`config.mk`:
```
export PLATFORM = ihp-sg13g2
export DESIGN_NAME = udp_tx_arbiter
export DESIGN_NICKNAME = d
export VERILOG_FILES = /design/src/rtl/udp_tx_arbiter.sv
export SDC_FILE = /design/constraint.sdc
export NUM_CORES = 1
export LEC_CHECK = 0
export ABC_AREA = 1
export BUFFER_PORTS_ARGS = -buffer_cell sg13g2_buf_2
export CAP_MARGIN = 20
export CORE_ASPECT_RATIO = 0.6
export CORE_MARGIN = 20
export CORE_UTILIZATION = 50
export DETAILED_ROUTE_END_ITERATION = 8
export GPL_TIMING_DRIVEN = 0
export HOLD_SLACK_MARGIN = 0.1
export PLACE_DENSITY = 0.77
export RECOVER_POWER = 25
export SETUP_SLACK_MARGIN = 0.15
export SYNTH_ARGS = -nofsm -noshare
export SYNTH_HDL_FRONTEND = slang
export SYNTH_SLANG_ARGS = --single-unit
```
`constraint.sdc`:
```
create_clock -name clk_50 -period 4.6 [get_ports clk_50]
set_input_delay 0.92 -clock clk_50 [delete_from_list [all_inputs] [get_ports clk_50]]
set_output_delay 0.92 -clock clk_50 [all_outputs]
set_load 0.005 [all_outputs]
```
`src/rtl/udp_tx_arbiter.sv`:
```
// Round-robin arbiter sharing the UDP transmit path among
// NUM_REQ packet sources, with ack timeout and inter-packet gap.
module udp_tx_arbiter #(
  parameter int NUM_REQ     = 4,
  parameter int ACK_TIMEOUT = 50000,
  parameter int GAP_CYCLES  = 8
) (
  input  logic                   clk_50,
  input  logic                   sys_rst_n,
  input  logic [NUM_REQ-1:0]     req_valid,
  input  logic [16*NUM_REQ-1:0]  req_length,
  input  logic [8*NUM_REQ-1:0]   req_data,
  output logic [NUM_REQ-1:0]     req_grant,
  output logic [NUM_REQ-1:0]     req_data_rd,
  output logic [NUM_REQ-1:0]     req_done,
  output logic [NUM_REQ-1:0]     req_err,
  input  logic                   udp_tx_ready,
  input  logic                   app_tx_ack,
  output logic                   app_tx_data_request,
  output logic                   app_tx_data_valid,
  output logic [7:0]             app_tx_data,
  output logic [15:0]            udp_data_length,
  output logic                   busy
);

  localparam int IW = (NUM_REQ > 1) ? $clog2(NUM_REQ) : 1;
  localparam int TW = $clog2(ACK_TIMEOUT + 1);
  localparam int GW = $clog2(GAP_CYCLES + 1);
  localparam logic [NUM_REQ-1:0] ONE = NUM_REQ'(1);

  typedef enum logic [2:0] {
    IDLE, WAIT_RDY, REQ, STREAM, WAIT_END, GAP
  } state_t;

  state_t        state;
  logic [IW-1:0] g;
  logic [IW-1:0] ptr;
  logic [IW-1:0] sel;
  logic          found;
  logic [15:0]   cnt;
  logic [TW-1:0] tmo;
  logic [GW-1:0] gap;
  logic [15:0]   len_a [NUM_REQ];
  logic [7:0]    dat_a [NUM_REQ];

  for (genvar i = 0; i < NUM_REQ; i++) begin : g_unpack
    assign len_a[i] = req_length[16*i +: 16];
    assign dat_a[i] = req_data[8*i +: 8];
  end

  // Search starts just past the last winner, so it ranks last.
  always_comb begin
    int j;
    j     = 0;
    sel   = ptr;
    found = 1'b0;
    for (int k = 1; k <= NUM_REQ; k++) begin
      j = int'(ptr) + k;
      if (j >= NUM_REQ) j = j - NUM_REQ;
      if (!found && req_valid[IW'(j)]) begin
        sel   = IW'(j);
        found = 1'b1;
      end
    end
  end

  assign req_data_rd = (state == STREAM) ? (ONE << g) : '0;
  assign busy        = (state != IDLE);

  always_ff @(posedge clk_50) begin
    if (!sys_rst_n) begin
      state               <= IDLE;
      g                   <= '0;
      ptr                 <= IW'(NUM_REQ - 1);
      req_grant           <= '0;
      req_done            <= '0;
      req_err             <= '0;
      app_tx_data_request <= 1'b0;
      app_tx_data_valid   <= 1'b0;
      app_tx_data         <= '0;
      udp_data_length     <= '0;
      cnt                 <= '0;
      tmo                 <= '0;
      gap                 <= '0;
    end else begin
      req_done          <= '0;
      req_err           <= '0;
      app_tx_data_valid <= 1'b0;
      unique case (state)
        IDLE: begin
          if (found) begin
            g               <= sel;
            ptr             <= sel;
            req_grant       <= ONE << sel;
            udp_data_length <= len_a[sel];
            cnt             <= len_a[sel];
            state           <= WAIT_RDY;
          end
        end
        WAIT_RDY: begin
          if (cnt == 16'd0) begin
            req_err   <= ONE << g;
            req_grant <= '0;
            gap       <= GW'(GAP_CYCLES - 1);
            state     <= GAP;
          end else if (udp_tx_ready) begin
            app_tx_data_request <= 1'b1;
            tmo                 <= '0;
            state               <= REQ;
          end
        end
        REQ: begin
          tmo <= tmo + 1'b1;
          if (app_tx_ack) begin
            app_tx_data_request <= 1'b0;
            state               <= STREAM;
          end else if (tmo == TW'(ACK_TIMEOUT - 1)) begin
            app_tx_data_request <= 1'b0;
            req_err             <= ONE << g;
            req_grant           <= '0;
            gap                 <= GW'(GAP_CYCLES - 1);
            state               <= GAP;
          end
        end
        STREAM: begin
          cnt               <= cnt - 16'd1;
          app_tx_data       <= dat_a[g];
          app_tx_data_valid <= 1'b1;
          if (cnt == 16'd1) state <= WAIT_END;
        end
        WAIT_END: begin
          // Last byte is still on the bus during the first cycle here.
          if (!app_tx_data_valid && udp_tx_ready) begin
            req_done  <= ONE << g;
            req_grant <= '0;
            gap       <= GW'(GAP_CYCLES - 1);
            state     <= GAP;
          end
        end
        GAP: begin
          if (gap == '0) state <= IDLE;
          else           gap   <= gap - 1'b1;
        end
        default: state <= IDLE;
      endcase
    end
  end

endmodule

```
; Word-level counts from Yosys, hierarchy flattened
; Cells that the tools add are included.
[classes]
eq_ne = 19
reduce_logical = 24
n_shift = 2
n_addsub = 11
bitwise = 2
n_mul = 0
muxes = 67
n_div = 0
order_cmp = 10
[op_table]
columns = cell, count
row1 = two-way mux 16 bit, 5
row2 = case mux 16 bit (2 select lines), 2
row3 = two-way mux 4 bit, 14
row4 = binary-select mux 16 bit (select 2 bit), 1
row5 = case mux 4 bit (4 select lines), 2
row6 = two-way mux 3 bit, 8
row7 = != test 2 bit (second input constant), 9
row8 = case mux 3 bit (6 select lines), 1
row9 = AND reduction 6 bit, 3
row10 = two-way mux 1 bit, 17
row11 = adder 16 x 1 -> 16 bit (second input constant), 1
row12 = binary-select mux 8 bit (select 2 bit), 1
row13 = == test 16 x 1 -> 1 bit (second input constant), 1
row14 = == test 16 bit (second input constant), 1
row15 = logical NOT 16 bit, 1
row16 = < comparator 2 x 4 -> 1 bit (second input constant), 4
row17 = two-way mux 2 bit, 8
row18 = two-way mux 8 bit, 2
row19 = subtractor 16 x 1 -> 16 bit (second input constant), 1
row20 = >= comparator 3 bit (second input constant), 5
row21 = binary-select mux 1 bit (select 2 bit), 4
row22 = case mux 4 bit (2 select lines), 1
row23 = nonzero test 4 bit, 2
row24 = left shift 1 x 2 -> 4 bit (first input constant), 2
row25 = 22 further kinds, 39
[totals]
inputBits = 104
mem_count = 0
regBits = 81
mem_bits_ro = 0
ramBits = 0
latchBits = 0
elab_cells = 148

; Depth between registers and ports, before layout
; Gate-level depths: netlist of run 1.
[logic_depth]
word_depth = 22
mapped_depth = 19
ltp_nobuf = 16

; Least setup slack after synthesis of run 1
; No wires, ideal clock.
[synth_timing]
path_kind = input to register
start = input port req_valid[2]
end = register cnt[4]
setup_slack_ps = 2462
path_buffers = 1
stages = 14
arrival_ps = 2012
setup_time_ps = 126
path_cell_list = nor2_1 > nor3_1 > nor2_1 > a21oi_2 > xnor2_1 > nand2_1 > buf_4 > nor2b_1 > nor2_1 > nand2_1 > nand2_1 > nand2_1 > nand2_1 > a21oi_1
[synth_between]
elab_chain_cells = 19
[synth_rtl]
columns = item, line
row1 = from (decl), 10  ; input logic [NUM_REQ-1:0] req_valid,
row2 = binary-select mux 1 bit (select 2 bit), 60  ; if (!found && req_valid[IW'(j)]) begin
row3 = two-way mux 1 bit (not written as such) (2 in a row), 60
row4 = two-way mux 1 bit, 60
row5 = logical NOT 1 bit, 60
row6 = logical AND 1 bit, 60
row7 = two-way mux 1 bit, 60
row8 = logical NOT 1 bit, 60
row9 = logical AND 1 bit, 60
row10 = two-way mux 1 bit, 60
row11 = logical NOT 1 bit, 60
row12 = logical AND 1 bit, 60
row13 = two-way mux 2 bit, 60
row14 = NOT 2 -> 3 bit (not written as such), 96  ; cnt <= len_a[sel];
row15 = binary-select mux 16 bit (select 2 bit), 96
row16 = two-way mux 16 bit (not written as such) (2 in a row), 96
row17 = two-way mux 16 bit, 91  ; if (found) begin
row18 = case mux 16 bit (2 select lines), 89  ; unique case (state)
row19 = to (signal assigned), 96
row20 = to (signal assigned), 126  ; cnt <= cnt - 16'd1;
row21 = to (decl), 40  ; logic [15:0] cnt;
; Several ways; a longest one is shown, not always the timed one. The select of a mux whose other input is x is not followed.
; A chain may end at the register's enable or synchronous reset.

; Worst setup path after layout of run 1
[layout_timing]
start = input port req_valid[0]
end = register cnt[13]
; The elaborated chain is that of the path after synthesis.

==> results of run 1 <==
==> power breakdown <==
| group | total [mW] | switching, mW | internal, mW |
|---|---|---|---|
| clock | 0.770 | 0.240 | 0.530 |
| combinational | 1.38 | 0.881 | 0.500 |
| sequential | 1.20 | 0.0478 | 1.15 |
| total | 3.35 | 1.17 | 2.18 |
==> through the flow <==
| step | hold slack [ns] | area, um^2 | cells | worst slack, ns |
|---|---|---|---|---|
| after floorplan | 0.2579 | 9435 | 738 | 2.462 |
| after global placement | 0.2771 | 10750 | 883 | 2.072 |
| after detailed placement | 0.2762 | 10950 | 911 | 1.636 |
| after CTS | 0.2922 | 11780 | 943 | 1.937 |
| after global routing | 0.3139 | 11740 | 943 | 1.689 |
| final | 0.2926 | 11740 | 943 | 1.926 |
==> worst max-delay path by stage <==
stage,from,end,slack [ns],depth (start not counted)
detailed placement,req_valid[0],cnt[13]$_SDFFE_PN0P_,1.64,16
CTS,req_valid[0],cnt[13]$_SDFFE_PN0P_,1.94,16
finish,req_valid[0],cnt[13]$_SDFFE_PN0P_,1.93,16
floorplan,req_valid[2],cnt[4]$_SDFFE_PN0P_,2.46,14
global placement,req_valid[2],cnt[11]$_SDFFE_PN0P_,2.07,15
global route,req_valid[0],cnt[15]$_SDFFE_PN0P_,1.69,21
==> kinds of logic after synthesis <==
group                     Yosys count
AOI/OAI and AO/OA                 151
xor gates and xnor gates            8
buffers and inverters              98
DFF                                81
other                               1
and+or+nand+nor                   319
==> cell type report <==
cell class,instances,area (um^2)
plain buffers,31,310.3
flip-flops and latches,81,3968
inverters,67,375.6
clock buffers,17,749.3
multi-input cells,478,4193
clock inverters,15,81.65
tie cells,81,587.9
fillers,877,5104
repair buffers,173,1471
==> worst max-delay path: cells and delay by family <==
kind / cells / cell delay [ns]
and+or+nand+nor: 6 / 0.52
AOI/OAI and AO/OA: 3 / 0.39
buffers and inverters: 6 / 0.64
xor gates and xnor gates: 1 / 0.33
==> synth_stat cells <==
| cell type | instances | area, um^2 |
|---|---|---|
| inv_2 | 3 | 21.77 |
| and2_1 | 11 | 99.79 |
| xnor2_1 | 5 | 72.58 |
| nor2b_1 | 30 | 272.2 |
| a221oi_1 | 5 | 72.58 |
| buf_4 | 6 | 87.09 |
| nand2_1 | 107 | 776.6 |
| a22oi_1 | 39 | 423.1 |
| nor4_1 | 4 | 43.55 |
| nor3_1 | 30 | 272.2 |
| buf_8 | 2 | 47.17 |
| a21oi_1 | 61 | 553.4 |
| tiehi | 1 | 7.258 |
| nand2_2 | 9 | 97.98 |
| xor2_1 | 3 | 43.55 |
| inv_4 | 1 | 10.89 |
| nand4_1 | 4 | 43.55 |
| nor2b_2 | 1 | 12.70 |
| nor3_2 | 2 | 32.66 |
| inv_1 | 63 | 342.9 |
| buf_1 | 18 | 130.6 |
| nor2_1 | 93 | 675.0 |
| buf_2 | 5 | 45.36 |
| nor2_2 | 7 | 76.20 |
| nand2b_1 | 7 | 63.50 |
| dfrbpq_1 | 81 | 3968 |
| nand3_1 | 14 | 127.0 |
| a21oi_2 | 1 | 14.52 |
| o21ai_1 | 42 | 381.0 |
| a21o_1 | 3 | 38.10 |
==> state kept, by name (all words and copies together) (netlist names) <==
signal and cells:
app_tx_data 8, app_tx_data_request 1, app_tx_data_valid 1, cnt 16
g 2, gap 4, ptr 2, req_done 4
req_err 4, req_grant 4, state 3, tmo 16
udp_data_length 16
==> routing by layer <==
layer / wire length, um / global-route usage (%) / up-vias
Metal2: 11480 / 25.43 / 2333
Metal4: 920 / 0.06086 / 3
Metal5: 33 / 0 / -
Metal3: 10660 / 17.21 / 184
Metal1: - / - / 2710
==> reports/metrics.yaml, run 1 <==
synthesis:
  synth-simple-area-share_pct: 29.29
  syn_area_um2: 8854
  synth_cells: 658
  ys_seq_elements: 81
  synthXorXnorAreaFrac_pct: 1.312
  seq_area_frac_synth_pct: 44.82
  synth_area_per_cell_um2: 13.46
  yosys_warnings: 1
  synth_compound_area_share_pct: 16.75
  yosysUniqueCellTypes: 30
  muxShareOfSynthArea_pct: 0
  synth_comb_area_leader: "simple AND/OR/NAND/NOR gates"
die:
  nWellTaps: 0
  design.core.area_um2: 16840
  die_h_um: 143.1
  start_util_pct: 52.57
  die-area_um2: 30300
  die_w_um: 211.8
  rows: 26
  pin_count: 147
grt:
  grt_usage_pct: 10.41
  grt_pass1_wl_um: 35830
  grt_max_degree: 17
  grt-ovfl-total: 0
  grt_pass1_vias: 5327
  antenna_found_initial: 0
outcome:
  outcome: "finished, violations left"
  violations: "fanout limit"
cts:
  clk_pin_slew_ns: 0.03
  cts_tree: "built"
  cts_root_buf: "buf_8"
  clock_latency_ns: 0.30
  clkSinkCount: 81
  cts_setup_buffers: 0
  ctsHoldBuffers: 0
  cts_buffer_depth: 2
  cts_inserted_buffers: 17
  cts.htree.levels: 4
  post_cts_resized: 0
critical_path:
  cp.arrival_ns: 2.83
  cp_common_cell: "nand2_1"
  slowest_stage: "xnor2_1"
  worstReg2RegEnd: "cnt[13]$_SDFFE_PN0P_"
  path_cells: "buf_2, nand2_1, inv_1, nor2_2, nand2_1, a21oi_2, xnor2_1, nand2_1, buf_4, buf_1, inv_4, buf_1, a22oi_1, a21oi_1, nor2b_1, nor2_1"
  end_kind: "flip-flop"
  required_ns: 4.76
  rrSetupSlack_ns: 2.11
  path_class: "in2reg"
  crit_path_start_kind: "input port"
  timing.rr.start: "ptr[0]$_SDFFE_PN1P_"
  crit_fanout: 8
  rr_worst_depth: 16
  max_stage_delay_ns: 0.33
timing:
  setup_viol: 0
  drv_fanout: 1
  finalClockSkew_ns: 0.008176
  fin_crit_sh_pct: 58.14
  hold_viol: 0
  min_period_ns: 2.674
  final-max-slew-violation-count: 0
  tns_ns: 0
  worstMarginPinSlew_ns: 0.3573
  fmax_ghz: 0.3739
  slew_headroom_pct: 85.75
  rsz0062_at_grt: "false"
routing:
  ant_nets: 0
  num_vias: 5230
  postRouteWirelength_um: 23100
  wl_per_cell_um: 24.50
  route.detailed.drc: 0
  vias_per_cell: 5.546
  drtIter0Drc: 262
  drt_pre_antenna_iters: 4
cells_and_area:
  final_core_util_pct: 69.69
  final_cell_mix: "buf_2, nand2_1, nor2_1"
  final_common_cell: "buf_2"
  drive_gt1_share_pct: 18.35
  nets: 1034
  diodes: 0
  synthToLayoutAreaGrowth_pct: 32.56
power:
  p_total_mw: 3.346
  cellPowerDensity_nw_per_um2: 285.1
  p_leak_nw: 381.0
  vdd.ir_drop.worst_mv: 6.358
min_path:
  min_to: "gap[3]$_SDFFE_PN0P_"
  min_path_type: "reg2reg"
  min_path_cells: 2
  hp-start: "gap[3]$_SDFFE_PN0P_"
placed_design:
  hpwlAfterDp_um: 19350
  place_congestion: 0.6141
  port_buffers: 145
run:
  drv_cap: 0
No activity file was read; power rests on OpenSTA's default activity.
==> run 2: changes to the inputs <==
--- a/config.mk
+++ b/config.mk
@@ -10,11 +10,11 @@
 export CAP_MARGIN = 20
 export CORE_ASPECT_RATIO = 0.6
 export CORE_MARGIN = 20
-export CORE_UTILIZATION = 50
+export CORE_UTILIZATION = 49
 export DETAILED_ROUTE_END_ITERATION = 8
 export GPL_TIMING_DRIVEN = 0
 export HOLD_SLACK_MARGIN = 0.1
-export PLACE_DENSITY = 0.77
+export PLACE_DENSITY = 0.79
 export RECOVER_POWER = 25
 export SETUP_SLACK_MARGIN = 0.15
 export SYNTH_ARGS = -nofsm -noshare
==> constraint.sdc (replaced) <==
create_clock -name clk_50 -period 2.2 [get_ports clk_50]
set_input_delay 0.44 -clock clk_50 [delete_from_list [all_inputs] [get_ports clk_50]]
set_output_delay 0.44 -clock clk_50 [all_outputs]
set_load 0.005 [all_outputs]
==> run 2 against run 1 <==
  * The run still ends with fanout limit unresolved
  * Routed wire length rose by 3.1%
  * Power grew 120%
  * Combinational power rose by 130%
  * First-iteration DRC count up 27%
  * Sequential share of layout area fell by 0.59 points
  * Sequential cell count unchanged
  * Clock power grew 110%
  * Critical path type is now reg2reg
  * Highest routed layer unchanged
==> reports/metrics.yaml, run 2 (synthesized netlist as in run 1, its figures left out) <==
die:
  die_h_um: 144.1  # was 143.1 um
  nWellTaps: 0  # unchanged
  die_w_um: 213.5  # was 211.8 um
  rows: 26  # unchanged
  pin_count: 147  # unchanged
  start_util_pct: 51.99  # was 52.57%
  design.core.area_um2: 17030  # was 16840 um^2
  die-area_um2: 30780  # was 30300 um^2
critical_path:
  required_ns: 2.37  # was 4.76 ns
  crit_fanout: 8  # unchanged
  end_kind: "flip-flop"  # unchanged
  cp.arrival_ns: 2.15  # was 2.83 ns
  path_class: "reg2reg"  # was in2reg
  crit_path_start_kind: "flip-flop"  # was input port
run:
  drv_cap: 0  # unchanged
grt:
  grt_max_degree: 17  # unchanged
  grt_usage_pct: 10.23  # was 10.41%
  grt-ovfl-total: 0  # unchanged
  antenna_found_initial: 0  # unchanged
  grt_pass1_vias: 5422  # was 5327
  grt_pass1_wl_um: 36270  # was 35830 um
cts:
  cts_root_buf: "buf_8"  # unchanged
  clkSinkCount: 81  # unchanged
  cts_buffer_depth: 2  # unchanged
  cts_inserted_buffers: 17  # unchanged
  clk_pin_slew_ns: 0.03  # about the same
  cts_tree: "built"  # unchanged
  clock_latency_ns: 0.29  # was 0.30 ns
  ctsHoldBuffers: 0  # unchanged
  cts.htree.levels: 4  # unchanged
timing:
  min_period_ns: 1.984
  drv_fanout: 1  # unchanged
  hold_viol: 0  # unchanged
  final-max-slew-violation-count: 0  # unchanged
  fmax_ghz: 0.5040
  setup_viol: 0  # unchanged
  rsz0062_at_grt: "true"  # was false
  slew_headroom_pct: 89.31  # was 85.75%
  worstMarginPinSlew_ns: 0.2681  # was 0.3573 ns
  holdWs_ns: 0.2841  # was 0.2926 ns
  fin_crit_sh_pct: 90.18
  finalClockSkew_ns: 0.004305  # was 0.008176 ns
placed_design:
  place_area_um2: 10950  # unchanged
  hpwlAfterDp_um: 19560  # was 19350 um
  port_buffers: 145  # unchanged
  dpl.cell_count: 911  # unchanged
  place_congestion: 0.6106  # was 0.6141
power:
  swShare_pct: 35.28  # was 34.92%
  combPwrFrac_pct: 43.8  # was 41.3%
  p_leak_nw: 393.9  # was 381.0 nW
  p_clk_share_pct: 22.0  # was 23.0%
  power.switching_mw: 2.580  # was 1.169 mW
  p_total_mw: 7.312  # was 3.346 mW
  p_seq_share_pct: 34.2  # was 35.7%
  vdd.ir_drop.worst_mv: 16.60  # was 6.358 mV
  p_int_mw: 4.732  # was 2.177 mW
  cellPowerDensity_nw_per_um2: 611.8  # was 285.1 nW/um^2
cells_and_area:
  final_cell_area_um2: 11950  # was 11740 um^2
  nets: 1040  # was 1034
  top_regs: "cnt: 16 flops, tmo: 16 flops, udp_data_length: 16 flops"  # unchanged
  drive_gt1_share_pct: 21.60  # was 18.35%
  final_cell_mix: "buf_2, nand2_1, nor2_1"  # unchanged
  final_core_util_pct: 70.18  # was 69.69%
  n_fill_cell: 844  # was 877
  diodes: 0  # unchanged
  synthToLayoutAreaGrowth_pct: 34.98  # was 32.56%
  final_common_cell: "buf_2"  # unchanged
  stdcell_count: 949  # was 943
routing:
  vias_per_cell: 5.630  # was 5.546
  postRouteWirelength_um: 23810  # was 23100 um
  wl_per_cell_um: 25.09  # was 24.50 um
  num_vias: 5343  # was 5230
  drt_pre_antenna_iters: 5  # was 4
  drtIter0Drc: 334  # was 262
  ant_nets: 0  # unchanged
  route.detailed.drc: 0  # unchanged
min_path:
  min_path_type: "reg2reg"  # unchanged
outcome:
  violations: "fanout limit"  # unchanged
  outcome: "finished, violations left"  # unchanged
## run 2: metal layers
layer	wire length, um	up-vias	global-route usage [%]
Metal4	1121	3	0.3403
Metal2	11770	2418	24.05
Metal5	10	-	0
Metal1	-	2720	-
Metal3	10900	202	17.21
## run 2: what timing repair did
| action | CTS | global route |
|---|---|---|
| setup buffers | 3 | 3 |
| endpoints found under the setup margin | 31 | 42 |
| pin swaps | 1 | 5 |
| resized for setup | 14 | 32 |
## run 2: final timing paths
path / start / to / slack [ns] / depth (start not counted)
worst min-delay path: gap[3]$_SDFFE_PN0P_ / gap[3]$_SDFFE_PN0P_ / 0.28 / 2
worst max register to register: ptr[0]$_SDFFE_PN1P_ / cnt[10]$_SDFFE_PN0P_ / 0.22 / 19
worst min register to register: gap[3]$_SDFFE_PN0P_ / gap[3]$_SDFFE_PN0P_ / 0.28 / 2
worst max-delay path: ptr[0]$_SDFFE_PN1P_ / cnt[10]$_SDFFE_PN0P_ / 0.22 / 19
## run 2: power groups by stage
stage | clock, mW | sequential, mW | combinational, mW
floorplan | 0 | 2.49 | 1.93
global placement | 0 | 2.51 | 2.63
detailed placement | 0 | 2.52 | 2.85
CTS | 1.63 | 2.50 | 2.98
global route | 1.69 | 2.52 | 3.54
finish | 1.61 | 2.50 | 3.20
## run 2: worst max-delay path, stage by stage (launching register included)
cell,delay (ns)
dfrbpq_2,0.20
buf_8,0.08
buf_8,0.08
xor2_1,0.19
nor2_2,0.09
nor2_2,0.07
nand2_1,0.06
nand3_1,0.06
nand3_1,0.08
buf_4,0.09
buf_4,0.09
nor2_2,0.09
buf_4,0.12
buf_2,0.13
nand2_1,0.07
o21ai_1,0.05
nor2_1,0.06
nor2_1,0.11
nor3_1,0.07
nor2_1,0.06
## run 2: final cells by class
cell class / count / area (um^2) / share of cell area (%)
buffer: 31 / 310.3 / 2.596
multi-input combinational: 478 / 4284 / 35.84
inverter: 67 / 379.2 / 3.173
tie: 81 / 587.9 / 4.919
sequential: 81 / 3970 / 33.22
clock buffer: 17 / 749.3 / 6.270
clock inverter: 15 / 81.65 / 0.6832
timing repair buffer: 179 / 1589 / 13.30
## run 2: through the flow
stage          TNS (ns)  setup slack (ns)
5_1_grt               0           0.08333
3_5_place_dp     -3.101           -0.2411
2_1_floorplan         0            0.5422
6_report              0            0.2160
3_3_place_gp          0            0.1696
4_1_cts               0            0.1500
==> run 3: changes to the inputs <==
--- a/config.mk
+++ b/config.mk
@@ -14,9 +14,8 @@
 export DETAILED_ROUTE_END_ITERATION = 8
 export GPL_TIMING_DRIVEN = 0
 export HOLD_SLACK_MARGIN = 0.1
-export PLACE_DENSITY = 0.79
+export PLACE_DENSITY = 0.76
 export RECOVER_POWER = 25
-export SETUP_SLACK_MARGIN = 0.15
 export SYNTH_ARGS = -nofsm -noshare
 export SYNTH_HDL_FRONTEND = slang
 export SYNTH_SLANG_ARGS = --single-unit
==> run 3 against run 2 <==
  * Power fell by 2.1%
  * The run still ends with fanout limit unresolved
  * Sequential power is essentially flat
  * Sequential share of layout area rose by 0.33 points
  * Clock power barely moved
  * Setup slack got worse by 0.061 ns
  * Via count shrank 0.80%
  * First-iteration DRC count is 4.2% lower
  * Clock skew rose by 0.0075 ns
  * Die area unchanged
  * Worst hold slack improved by 0.0081 ns
==> reports/metrics.yaml, run 3 (synthesized netlist as in run 1, its figures left out) <==
min_path:
  min_to: "gap[3]$_SDFFE_PN0P_"  # unchanged
  min_path_cells: 2  # unchanged
  hp-start: "gap[3]$_SDFFE_PN0P_"  # unchanged
  min_path_type: "reg2reg"  # unchanged
critical_path:
  cp.arrival_ns: 2.20  # was 2.15 ns
  cp_common_cell: "buf_4"
  max_stage_delay_ns: 0.21  # was 0.20 ns
  cp_top_family: "buffers and inverters"  # was simple AND/OR/NAND/NOR gates
  end_kind: "flip-flop"  # unchanged
  rr_worst_depth: 18  # was 19
  required_ns: 2.36  # was 2.37 ns
  slowest_stage: "dfrbpq_1"  # was dfrbpq_2
  timing.rr.start: "ptr[0]$_SDFFE_PN1P_"  # unchanged
  crit_path_start_kind: "flip-flop"  # unchanged
  crit_fanout: 8  # unchanged
  path_class: "reg2reg"  # unchanged
  worstReg2RegEnd: "udp_data_length[13]$_SDFFE_PN0P_"  # was cnt[10]$_SDFFE_PN0P_
  path_cells: "buf_8, buf_4, xor2_1, nand2_1, o21ai_1, nand3_1, nand3_1, buf_4, buf_4, nand2_1, buf_2, buf_4, inv_1, buf_4, a22oi_1, a21oi_2, a21oi_1, nor2_1"  # was buf_8, buf_8, xor2_1, nor2_2, nor2_2, nand2_1, nand3_1, nand3_1, buf_4, buf_4, nor2_2, buf_4, buf_2, nand2_1, o21ai_1, nor2_1, nor2_1, nor3_1, nor2_1
  rrSetupSlack_ns: 0.15  # was 0.22 ns
  crit_buf_inv: 8  # was 6
die:
  pin_count: 147  # unchanged
  die-area_um2: 30780  # unchanged
  die_w_um: 213.5  # unchanged
  rows: 26  # unchanged
  nWellTaps: 0  # unchanged
  start_util_pct: 51.99  # unchanged
  die_h_um: 144.1  # unchanged
  design.core.area_um2: 17030  # unchanged
cts:
  cts_inserted_buffers: 17  # unchanged
  cts_root_buf: "buf_8"  # unchanged
  cts.htree.levels: 4  # unchanged
  ctsHoldBuffers: 0  # unchanged
  clk_pin_slew_ns: 0.03  # about the same
  clock_latency_ns: 0.30  # was 0.29 ns
  clkSinkCount: 81  # unchanged
  cts_tree: "built"  # unchanged
  cts_buffer_depth: 2  # unchanged
timing:
  slew_headroom_pct: 89.82  # was 89.31%
  min_period_ns: 2.045  # was 1.984 ns
  hold_viol: 0  # unchanged
  timing.final.ws_setup_ns: 0.1549  # was 0.2160 ns
  holdWs_ns: 0.2922  # was 0.2841 ns
  final-max-slew-violation-count: 0  # unchanged
  worstMarginPinSlew_ns: 0.2551  # was 0.2681 ns
  setup_viol: 0  # unchanged
  fin_crit_sh_pct: 92.96  # was 90.18%
  tns_ns: 0  # unchanged
  drv_fanout: 1  # unchanged
  fmax_ghz: 0.4890  # was 0.5040 GHz
  finalClockSkew_ns: 0.01177  # was 0.004305 ns
cells_and_area:
  diodes: 0  # unchanged
  final_cell_mix: "buf_2, nand2_1, nor2_1"  # unchanged
  drive_gt1_share_pct: 19.64  # was 21.60%
  n_fill_cell: 842  # was 844
  final_cell_area_um2: 11830  # was 11950 um^2
  nets: 1038  # was 1040
  top_regs: "cnt: 16 flops, tmo: 16 flops, udp_data_length: 16 flops"  # unchanged
  final_common_cell: "buf_2"  # unchanged
  synthToLayoutAreaGrowth_pct: 33.61  # was 34.98%
power:
  power.switching_mw: 2.502  # was 2.580 mW
  p_leak_nw: 398.6  # was 393.9 nW
  p_clk_share_pct: 22.7  # was 22.0%
  p_total_mw: 7.158  # was 7.312 mW
  p_seq_share_pct: 34.9  # was 34.2%
  cellPowerDensity_nw_per_um2: 605.1  # was 611.8 nW/um^2
  p_int_mw: 4.656  # was 4.732 mW
  vdd.ir_drop.worst_mv: 21.36  # was 16.60 mV
  combPwrFrac_pct: 42.4  # was 43.8%
  swShare_pct: 34.95  # was 35.28%
routing:
  ant_nets: 0  # unchanged
  postRouteWirelength_um: 23480  # was 23810 um
  wl_per_cell_um: 24.80  # was 25.09 um
  route.detailed.drc: 0  # unchanged
  vias_per_cell: 5.597  # was 5.630
  num_vias: 5300  # was 5343
  drt_pre_antenna_iters: 5  # unchanged
  drtIter0Drc: 320  # was 334
outcome:
  outcome: "finished, violations left"  # unchanged
  violations: "fanout limit"  # unchanged
grt:
  grt_usage_pct: 10.11  # was 10.23%
  grt_max_degree: 17  # unchanged
  grt_pass1_wl_um: 35730  # was 36270 um
  grt-ovfl-total: 0  # unchanged
  grt_pass1_vias: 5334  # was 5422
  antenna_found_initial: 0  # unchanged
placed_design:
  place_congestion: 0.6241  # was 0.6106
  place_area_um2: 10950  # unchanged
  dpl_worst_slack_ns: -0.2134  # was -0.2411 ns
  hpwlAfterDp_um: 19310  # was 19560 um
  port_buffers: 145  # unchanged
run:
  drv_cap: 0  # unchanged
run 3: cell type report:
cell class	instances	area [um^2]	share of cell area [%]
tie	81	587.9	4.969
inverter	67	375.6	3.175
clock buffer	17	749.3	6.334
clock inverter	15	81.65	0.6902
sequential	81	3968	33.54
timing repair buffer	177	1540	13.02
buffer	31	310.3	2.623
multi-input combinational	478	4217	35.64
run 3: timing repair:
action / 4_1_cts / 5_1_grt
pin swaps: 0 / 2
setup endpoints to repair: 21 / 29
setup buffers: 0 / 4
gates resized for setup: 6 / 14
run 3: stage by stage:
stage                     std cells  util, %
after CTS                       943    69.29
after floorplan                 738        -
final                           947    69.47
after global placement          883    63.13
after global routing            947    69.47
after detailed placement        911    64.32
run 3: metal layers:
layer	track usage (%)	routed length (um)
Metal2	22.89	11390
Metal3	17.79	11110
Metal4	0.2269	970
Metal5	0	5
run 3: tightest hold or removal path, stage by stage, from the launching register on:
cell and delay [ns]:
dfrbpq_1 0.18, o21ai_1 0.05, nor2_1 0.03
run 3: worst max-delay path by stage:
stage / endpoint / slack [ns] / startpoint / cells past startpoint
after floorplan: cnt[4]$_SDFFE_PN0P_ / 0.54 / req_valid[2] / 14
after global placement: cnt[10]$_SDFFE_PN0P_ / 0.17 / req_valid[2] / 14
after detailed placement: udp_data_length[13]$_SDFFE_PN0P_ / -0.21 / ptr[0]$_SDFFE_PN1P_ / 18
after CTS: udp_data_length[13]$_SDFFE_PN0P_ / -0.005 / ptr[0]$_SDFFE_PN1P_ / 16
after global routing: udp_data_length[6]$_SDFFE_PN0P_ / -0.04 / ptr[0]$_SDFFE_PN1P_ / 21
final: udp_data_length[13]$_SDFFE_PN0P_ / 0.15 / ptr[0]$_SDFFE_PN1P_ / 18
run 3: power by group through the flow:
stage	Combinational, mW	Sequential [mW]	Clock (mW)
6_report	3.04	2.50	1.62
5_1_grt	3.38	2.52	1.71
4_1_cts	2.90	2.50	1.64
3_5_place_dp	2.85	2.52	0
3_3_place_gp	2.64	2.51	0
2_1_floorplan	1.93	2.49	0
